[src/rtl/dmem_access_unit.sv]
// Load/store unit between the memory stage and a word-wide, little-endian data memory.
// Loads read a word and extract a lane; sub-word stores read, merge and write back.
module dmem_access_unit #(
    parameter int ADDR_WIDTH = 32,
    parameter int DATA_WIDTH = 32
) (
    input  logic                  clk,
    input  logic                  rst,
    input  logic                  req_valid,
    output logic                  req_ready,
    input  logic                  req_store,
    input  logic [1:0]            req_size,
    input  logic                  req_signed,
    input  logic [ADDR_WIDTH-1:0] req_addr,
    input  logic [DATA_WIDTH-1:0] req_wdata,
    output logic                  resp_valid,
    output logic [DATA_WIDTH-1:0] resp_data,
    output logic                  resp_err,
    output logic [ADDR_WIDTH-1:0] mem_addr,
    output logic [DATA_WIDTH-1:0] mem_wdata,
    output logic                  mem_we,
    input  logic [DATA_WIDTH-1:0] mem_rdata
);

    typedef enum logic [2:0] {
        IDLE    = 3'd0,
        ISSUE   = 3'd1,
        CAPTURE = 3'd2,
        MERGE   = 3'd3,
        RESP    = 3'd4
    } state_t;

    localparam logic [1:0] SZ_BYTE = 2'b00;
    localparam logic [1:0] SZ_HALF = 2'b01;
    localparam logic [1:0] SZ_WORD = 2'b10;

    function automatic logic bad_access(input logic [1:0] size, input logic [1:0] lane);
        logic bad;
        case (size)
            SZ_BYTE: bad = 1'b0;
            SZ_HALF: bad = lane[0];
            SZ_WORD: bad = (lane != 2'b00);
            default: bad = 1'b1;
        endcase
        return bad;
    endfunction

    function automatic logic [31:0] load_extract(input logic [31:0] word, input logic [1:0] size,
                                                 input logic [1:0] lane, input logic sgn);
        logic [7:0]  b;
        logic [15:0] h;
        logic [31:0] res;
        b = word[{lane, 3'b000} +: 8];
        h = word[{lane[1], 4'b0000} +: 16];
        case (size)
            SZ_BYTE: res = {{24{sgn & b[7]}}, b};
            SZ_HALF: res = {{16{sgn & h[15]}}, h};
            default: res = word;
        endcase
        return res;
    endfunction

    function automatic logic [31:0] store_merge(input logic [31:0] word, input logic [1:0] size,
                                                input logic [1:0] lane, input logic [15:0] wd);
        logic [31:0] res;
        res = word;
        case (size)
            SZ_BYTE: res[{lane, 3'b000} +: 8]    = wd[7:0];
            SZ_HALF: res[{lane[1], 4'b0000} +: 16] = wd;
            default: res = word;
        endcase
        return res;
    endfunction

    state_t      state_r;
    logic        store_r;
    logic [1:0]  size_r;
    logic        signed_r;
    logic [1:0]  lane_r;
    logic [15:0] wdata_r;
    logic        req_err_s;
    logic        accept_s;

    assign req_err_s = bad_access(req_size, req_addr[1:0]);
    assign accept_s  = req_valid & req_ready;

    // Request FSM; every output is a register loaded for the state being entered.
    always_ff @(posedge clk or negedge rst) begin
        if (!rst) begin
            state_r    <= IDLE;
            store_r    <= 1'b0;
            size_r     <= 2'b00;
            signed_r   <= 1'b0;
            lane_r     <= 2'b00;
            wdata_r    <= 16'h0000;
            req_ready  <= 1'b1;
            resp_valid <= 1'b0;
            resp_data  <= '0;
            resp_err   <= 1'b0;
            mem_addr   <= '0;
            mem_wdata  <= '0;
            mem_we     <= 1'b0;
        end else begin
            case (state_r)
                IDLE: begin
                    if (accept_s) begin
                        store_r   <= req_store;
                        size_r    <= req_size;
                        signed_r  <= req_signed;
                        lane_r    <= req_addr[1:0];
                        wdata_r   <= req_wdata[15:0];
                        req_ready <= 1'b0;
                        if (req_err_s) begin
                            state_r    <= RESP;
                            resp_valid <= 1'b1;
                            resp_err   <= 1'b1;
                            resp_data  <= '0;
                        end else begin
                            state_r  <= ISSUE;
                            mem_addr <= {req_addr[ADDR_WIDTH-1:2], 2'b00};
                            // Full-word stores write straight away; no read is needed.
                            if (req_store && (req_size == SZ_WORD)) begin
                                mem_we    <= 1'b1;
                                mem_wdata <= req_wdata;
                            end else begin
                                mem_we    <= 1'b0;
                                mem_wdata <= '0;
                            end
                        end
                    end else begin
                        req_ready <= 1'b1;
                    end
                end
                ISSUE: begin
                    if (store_r && (size_r == SZ_WORD)) begin
                        state_r    <= RESP;
                        resp_valid <= 1'b1;
                        resp_data  <= '0;
                        resp_err   <= 1'b0;
                        mem_we     <= 1'b0;
                        mem_addr   <= '0;
                        mem_wdata  <= '0;
                    end else begin
                        state_r <= CAPTURE;
                        mem_we  <= 1'b0;
                    end
                end
                CAPTURE: begin
                    if (store_r) begin
                        state_r   <= MERGE;
                        mem_wdata <= store_merge(mem_rdata, size_r, lane_r, wdata_r);
                        mem_we    <= 1'b1;
                    end else begin
                        state_r    <= RESP;
                        resp_valid <= 1'b1;
                        resp_data  <= load_extract(mem_rdata, size_r, lane_r, signed_r);
                        resp_err   <= 1'b0;
                        mem_addr   <= '0;
                    end
                end
                MERGE: begin
                    state_r    <= RESP;
                    resp_valid <= 1'b1;
                    resp_data  <= '0;
                    resp_err   <= 1'b0;
                    mem_we     <= 1'b0;
                    mem_addr   <= '0;
                    mem_wdata  <= '0;
                end
                RESP: begin
                    state_r    <= IDLE;
                    req_ready  <= 1'b1;
                    resp_valid <= 1'b0;
                    resp_data  <= '0;
                    resp_err   <= 1'b0;
                    mem_we     <= 1'b0;
                end
                default: begin
                    state_r    <= IDLE;
                    req_ready  <= 1'b1;
                    resp_valid <= 1'b0;
                    resp_data  <= '0;
                    resp_err   <= 1'b0;
                    mem_addr   <= '0;
                    mem_wdata  <= '0;
                    mem_we     <= 1'b0;
                end
            endcase
        end
    end

endmodule

[config.mk]
export PLATFORM = ihp-sg13g2
export DESIGN_NAME = dmem_access_unit
export DESIGN_NICKNAME = d
export VERILOG_FILES = /design/src/rtl/dmem_access_unit.sv
export SDC_FILE = /design/constraint.sdc
export NUM_CORES = 1
export LEC_CHECK = 0
export ABC_AREA = 1
export BUFFER_PORTS_ARGS = -buffer_cell sg13g2_buf_2
export CAP_MARGIN = 20
export CORE_MARGIN = 24
export CORE_UTILIZATION = 40
export DETAILED_ROUTE_END_ITERATION = 8
export GPL_ROUTABILITY_DRIVEN = 0
export PLACE_DENSITY = 0.61
export SETUP_SLACK_MARGIN = 0.1
export SYNTH_ARGS = -nofsm -noshare
export SYNTH_HDL_FRONTEND = slang
export SYNTH_SLANG_ARGS = --single-unit
[constraint.sdc]
create_clock -name clk -period 2.2 [get_ports clk]
set_input_delay 0.44 -clock clk [delete_from_list [all_inputs] [get_ports clk]]
set_output_delay 0.44 -clock clk [all_outputs]
set_load 0.005 [all_outputs]
==> impl_metrics.ini, run 1 <==
[power_and_ir_drop]
seqPwrFrac = 0.389
switching_share = 0.333
cellInternalPower_w = 0.00792
leakage_nw = 1170
peakVddDrop_mv = 19.5
powerDensity_mw_per_mm2 = 674
power_frac_comb = 0.354
p_clk_frac = 0.257
power_switching_w = 0.00395

[drt]
wl_um = 37900
viasPerCell = 5.56
first_pass_iters = 5
num_vias = 7828
drt_iter0_drc = 427
ant_nets = 0
routedWlPerCell_um = 26.9
drc = 0

[synthesis]
yosysSeqAreaShare = 0.423
ys_warn_count = 1
synthTopCellsByArea = dfrbpq_1 42%, nand2_1 23%, o21ai_1 7.1%, nand2_2 6.8%, inv_1 3.5%
ys_types = 26
synth_largest_area_cell = dfrbpq_1
synth.avg_cell_area_um2 = 12.9
netlist_area_mm2 = 0.0142
synth_cells = 1105
synth_top_area_frac = 0.423
ys_ff_latch = 123

[critical_path]
path_common_cell = nand2_1
cp_slowest_cell = nor2_1
arrival_ps = 1870
cp-startpoint = lane_r[0]
required_ps = 2450
worstReg2RegEnd = resp_data[3]
r2r_cells = 10
cp-end-kind = register
crit_type = register to register
cp_max_fo = 8
crit_chain = inv_1, nor2_1, buf_1, buf_1, o21ai_1, o21ai_1, nand2_1, nand2_1, nand2_1, nand2_1
crit_cells = 10
rrSetupSlack_ps = 580
r2r-start = lane_r[0]
crit_family = buffers and inverters
cp-start-kind = register
critPathBufInv = 3
crit_end = resp_data[3]
slowest_delay_ps = 310

[cells_and_area]
fin_nets = 1509
antennaDiodeCount = 0
final_layout_size_suffix_gt1_frac = 0.255
fin_util = 0.504
finalNonFillerCells = 1409
nFillCells = 2179
area_delta_synth_final_pct = 23.7

[clock_network]
numCtsBuffers = 49
clock_path_buffers = 3
h-tree-depth = 5
cts_root_buffer = buf_8
ctsResizeCount = 0
cts_setup_buffers = 0
ctsHoldBuffers = 0
clkSlewWorstSetupHoldPaths_ps = 20
cts_tree = done
clk_latency_ps = 370
cts_sinks = 123

[global_route]
antenna_found_initial = 0
grt_overflow = 0
metal4_usage = 0.000157
grt_max_degree = 17
gr-usage-metal2 = 0.201
grtUsagemetal3 = 0.159
grt_use_total = 0.0892
grt_pass1_vias = 8107
top_usage_layer = Metal2
grt_pass1_wl_um = 56400

[die]
die_x_um = 237
die_area_mm2 = 0.0560
die_h_um = 237
core_mm2 = 0.0349
tap_cells = 0
initial_core_util = 0.408
rows = 49
io_pins = 203

[sta]
hold_viol_final = 0
drv_fanout = 1
relSlewSlack = 0.832
drv_slew = 0
fin_crit_ps = 1620
fin_crit_sh = 0.735
tightestPinTransition_ps = 421
setup_viol = 0
fmax_mhz = 618
finClkSkew_ps = 6.30
rsz0062_at_grt = no
finalSetupTns_ps = 0

[place]
numPortBuffers = 200
hpwl_um = 31400
dpl.cell_count = 1355

[job]
drv_cap = 0

[status]
violations = fanout limit
status = finished, violations left

[min_path]
hold_class = primary input to register
## logic make-up (layout without fill, tap and decap cells)
group | count (synthesis) | in the layout | synth area share
other | 1 | 2 | 0.000509
DFF | 123 | 123 | 0.423
muxes | 8 | 8 | 0.0102
buffers and inverters | 167 | 470 | 0.0986
and+or+nand+nor | 641 | 641 | 0.362
AOI/OAI and AO/OA | 165 | 165 | 0.106
## cell type report
cell class / instances / area, um^2 / share of cell area
Multi-Input combinational cell: 814 / 6810 / 0.386
Tie cell: 2 / 14.5 / 0.000823
Inverter: 97 / 548 / 0.0311
Clock buffer: 49 / 1500 / 0.0853
Clock inverter: 5 / 27.2 / 0.00154
Timing Repair Buffer: 319 / 2700 / 0.153
Sequential cell: 123 / 6030 / 0.342
## worst min-delay path by stage
stage                 start           end  slack (ps)  cells past startpoint
2_1_floorplan  mem_wdata[2]  mem_wdata[2]         270                      2
3_3_place_gp    mem_addr[7]   mem_addr[7]         280                      2
3_5_place_dp   mem_addr[14]  mem_addr[14]         280                      2
4_1_cts        req_addr[15]  mem_addr[15]         210                      3
5_1_grt        req_addr[15]  mem_addr[15]         210                      3
6_report       req_addr[18]  mem_addr[18]         240                      3
## synth_stat cells
master and n:
buf_1 18, a21o_1 1, nor2_1 27, inv_4 3, buf_4 20, o21ai_1 112
nand2b_1 13, mux2_1 8, a22oi_1 2, nor2_2 3, nand3_1 50, nor2b_2 1
buf_8 10, nand2_1 445, inv_2 2, nand2_2 89, nor3_2 2, and2_1 1
nor2b_1 8, buf_2 22, nor4_2 1, tielo 1, a21oi_1 50, dfrbpq_1 123
inv_1 92, nand4_1 1
## registers in the layout, summed over array words and instances (netlist names)
| signal | cells |
|---|---|
| resp_err | 1 |
| size_r | 2 |
| resp_valid | 1 |
| lane_r | 2 |
| resp_data | 32 |
| store_r | 1 |
| state_r | 3 |
| signed_r | 1 |
| req_ready | 1 |
| mem_we | 1 |
| mem_addr | 30 |
| wdata_r | 16 |
| mem_wdata | 32 |
## cell usage in the layout (no fill, tap or decap), types with 2 or more instances in the layout
cell type,instances
nand2_1,445
nor2b_1,8
a22oi_1,2
nand2_2,89
buf_16,16
inv_4,3
mux2_1,8
buf_2,208
dfrbpq_1,123
nand2b_1,13
nor2_1,27
nor2_2,3
o21ai_1,112
tielo,2
nor3_2,2
nand3_1,50
buf_1,110
a21oi_1,50
inv_2,2
buf_8,33
inv_1,97
## power groups by stage
stage / registers (W) / logic (W) / clock network (W)
after floorplan: 0.00453 / 0.00295 / 0
after global placement: 0.00464 / 0.00418 / 0
after detailed placement: 0.00464 / 0.00422 / 0
after CTS: 0.00463 / 0.00423 / 0.00308
after global routing: 0.00469 / 0.00478 / 0.00320
final: 0.00462 / 0.00421 / 0.00305
## layer usage
| metal | up-vias | share of wire | wire [um] |
|---|---|---|---|
| Metal5 | - | 0 | 0 |
| Metal4 | 0 | 0.026 | 983 |
| Metal3 | 147 | 0.50 | 18800 |
| Metal2 | 3550 | 0.48 | 18100 |
| Metal1 | 4131 | - | - |
## worst reg2reg max path, delay by kind of cell, from the launching register on
kind | cells | stage delay (ps)
buffers and inverters | 3 | 610
AOI/OAI and AO/OA | 2 | 120
and+or+nand+nor | 5 | 490
DFF | 1 | 280
## through the flow
stage | hold WS [ps] | cell area (um^2) | worst slack [ps] | total power, W
floorplan | 272 | 14300 | 927 | 0.00748
detailed placement | 280 | 16100 | 450 | 0.00886
CTS | 208 | 17600 | 571 | 0.0119
global placement | 277 | 16100 | 474 | 0.00882
finish | 241 | 17600 | 582 | 0.0119
global route | 208 | 17600 | 400 | 0.0127
No activity file was read; power rests on OpenSTA's default activity.
==> inputs of run 2 (changes only) <==
- PLACE_DENSITY: 0.61 -> 0.64
- clock period: 2.2 -> 1.4 ns (I/O delays scaled with it)
==> impl_metrics.ini, run 2 (synthesis results as in run 1) <==
[status]
status = finished, violations left
violations = fanout limit

[sta]
setup_ws_ps = 202
drv_fanout = 1
setup_viol = 0
fin_crit_ps = 1200
tightestPinTransition_ps = 274
finClkSkew_ps = 10.9
relSlewSlack = 0.891
finalSetupTns_ps = 0
fin_crit_sh = 0.856
fmax_mhz = 835
rsz0062_at_grt = no
hold_viol_final = 0
drv_slew = 0

[drt]
drt_iter0_drc = 464
routed-wl-metal3_um = 18700
viasPerCell = 5.48
wl_metal2_um = 18700
wl_um = 38300
drc = 0
ant_nets = 0
wl_metal4_um = 840
first_pass_iters = 5
num_vias = 7939
routedWlPerCell_um = 26.4

[power_and_ir_drop]
powerDensity_mw_per_mm2 = 1060
power_w = 0.0194
seqPwrFrac = 0.373
switching_share = 0.327
leakage_nw = 1150
power_switching_w = 0.00634
p_clk_frac = 0.245
peakVddDrop_mv = 32.8
cellInternalPower_w = 0.0131
power_frac_comb = 0.382

[critical_path]
worstReg2RegEnd = resp_data[9]
cp_slowest_cell = dfrbpq_1
arrival_ps = 1430
slowest_delay_ps = 200
cp_max_fo = 7
required_ps = 1630
cp-start-kind = register
cp-end-kind = register
r2r_cells = 10
crit_end = resp_data[9]
rrSetupSlack_ps = 200
crit_chain = nor2_2, nand2_2, nor2_1, inv_1, nand2_2, nand2b_1, buf_8, inv_4, buf_1, o21ai_1
r2r-start = state_r[0]
crit_type = register to register
cp-startpoint = state_r[0]
path_common_cell = nand2_2

[min_path]
hold_class = primary input to register
hp-start = req_addr[13]

[job]
drv_cap = 0

[cells_and_area]
fin_nets = 1550
fin_util = 0.525
reg_top3 = mem_wdata: 32 flops, resp_data: 32 flops, mem_addr: 30 flops
final_layout_size_suffix_gt1_frac = 0.288
finalInstanceArea_mm2 = 0.0183
area_delta_synth_final_pct = 28.7
antennaDiodeCount = 0
final_cell_mix = 444 x nand2_1, 238 x buf_2, 121 x dfrbpq_1
layout_commonest_cell = nand2_1

[clock_network]
clk_latency_ps = 370
cts_tree = done
ctsHoldBuffers = 0
cts_sinks = 123
numCtsBuffers = 49
clkSlewWorstSetupHoldPaths_ps = 20
clock_path_buffers = 3
cts_root_buffer = buf_8
h-tree-depth = 5

[global_route]
antenna_found_initial = 0
grt_pass1_wl_um = 57000
grt_pass1_vias = 8330
grt_use_total = 0.0900
grt_overflow = 0
grt_max_degree = 17

[die]
tap_cells = 0
io_pins = 203
rows = 49
die_x_um = 237
core_mm2 = 0.0349
initial_core_util = 0.408
die_h_um = 237
die_area_mm2 = 0.0560

[place]
numPortBuffers = 200
pre_cts_ws_ps = 63.8
hpwl_um = 31700
placed_area_mm2 = 0.0167
## run 2: per-layer routing
| metal | share of wire | vias to the layer above | GRT usage |
|---|---|---|---|
| Metal4 | 0.022 | 4 | 0 |
| Metal3 | 0.49 | 151 | 0.159 |
| Metal1 | - | 4213 | - |
| Metal5 | 0.0012 | - | 0 |
| Metal2 | 0.49 | 3571 | 0.205 |
## run 2: per-stage QoR
step	hold slack (ps)	std cells
after floorplan	272	1106
after global placement	278	1386
after detailed placement	280	1386
after CTS	45.6	1440
after global routing	28.3	1450
final	85.5	1450
## run 2: worst min path at each step
stage / to / slack (ps) / cells past startpoint
final: mem_addr[13] / 90 / 3
after global routing: mem_addr[8] / 30 / 3
after CTS: mem_addr[4] / 50 / 3
after detailed placement: mem_addr[26] / 280 / 2
after global placement: mem_addr[27] / 280 / 2
after floorplan: mem_wdata[2] / 270 / 2
## run 2: cell type report
cell class,instances,area [um^2]
clock buffer,49,1500
clock inverter,5,27.2
fill,2110,16600
inverter,97,552
multi-input combinational,814,6810
sequential,123,6030
tie,2,14.5
timing repair buffer,360,3390
## run 2: power by group through the flow
stage                     logic (W)  clock network [W]  registers, W
after CTS                   0.00730            0.00481       0.00726
after global placement      0.00719                  0       0.00728
after detailed placement    0.00727                  0       0.00727
after global routing        0.00831            0.00503       0.00738
final                       0.00741            0.00476       0.00725
after floorplan             0.00464                  0       0.00712
## run 2: critical path, delay by kind of cell, from the launching register on
kind / cells / cell delay (ps)
compound gates: 1 / 90
flops: 1 / 200
buf+inv: 4 / 320
simple gates: 5 / 450
## run 2: what timing repair did
action / 4_1_cts / 5_1_grt
endpoints found under the setup margin: 1 / 90
pin swaps: 0 / 2
setup buffers: 0 / 10
resized for setup: 1 / 23
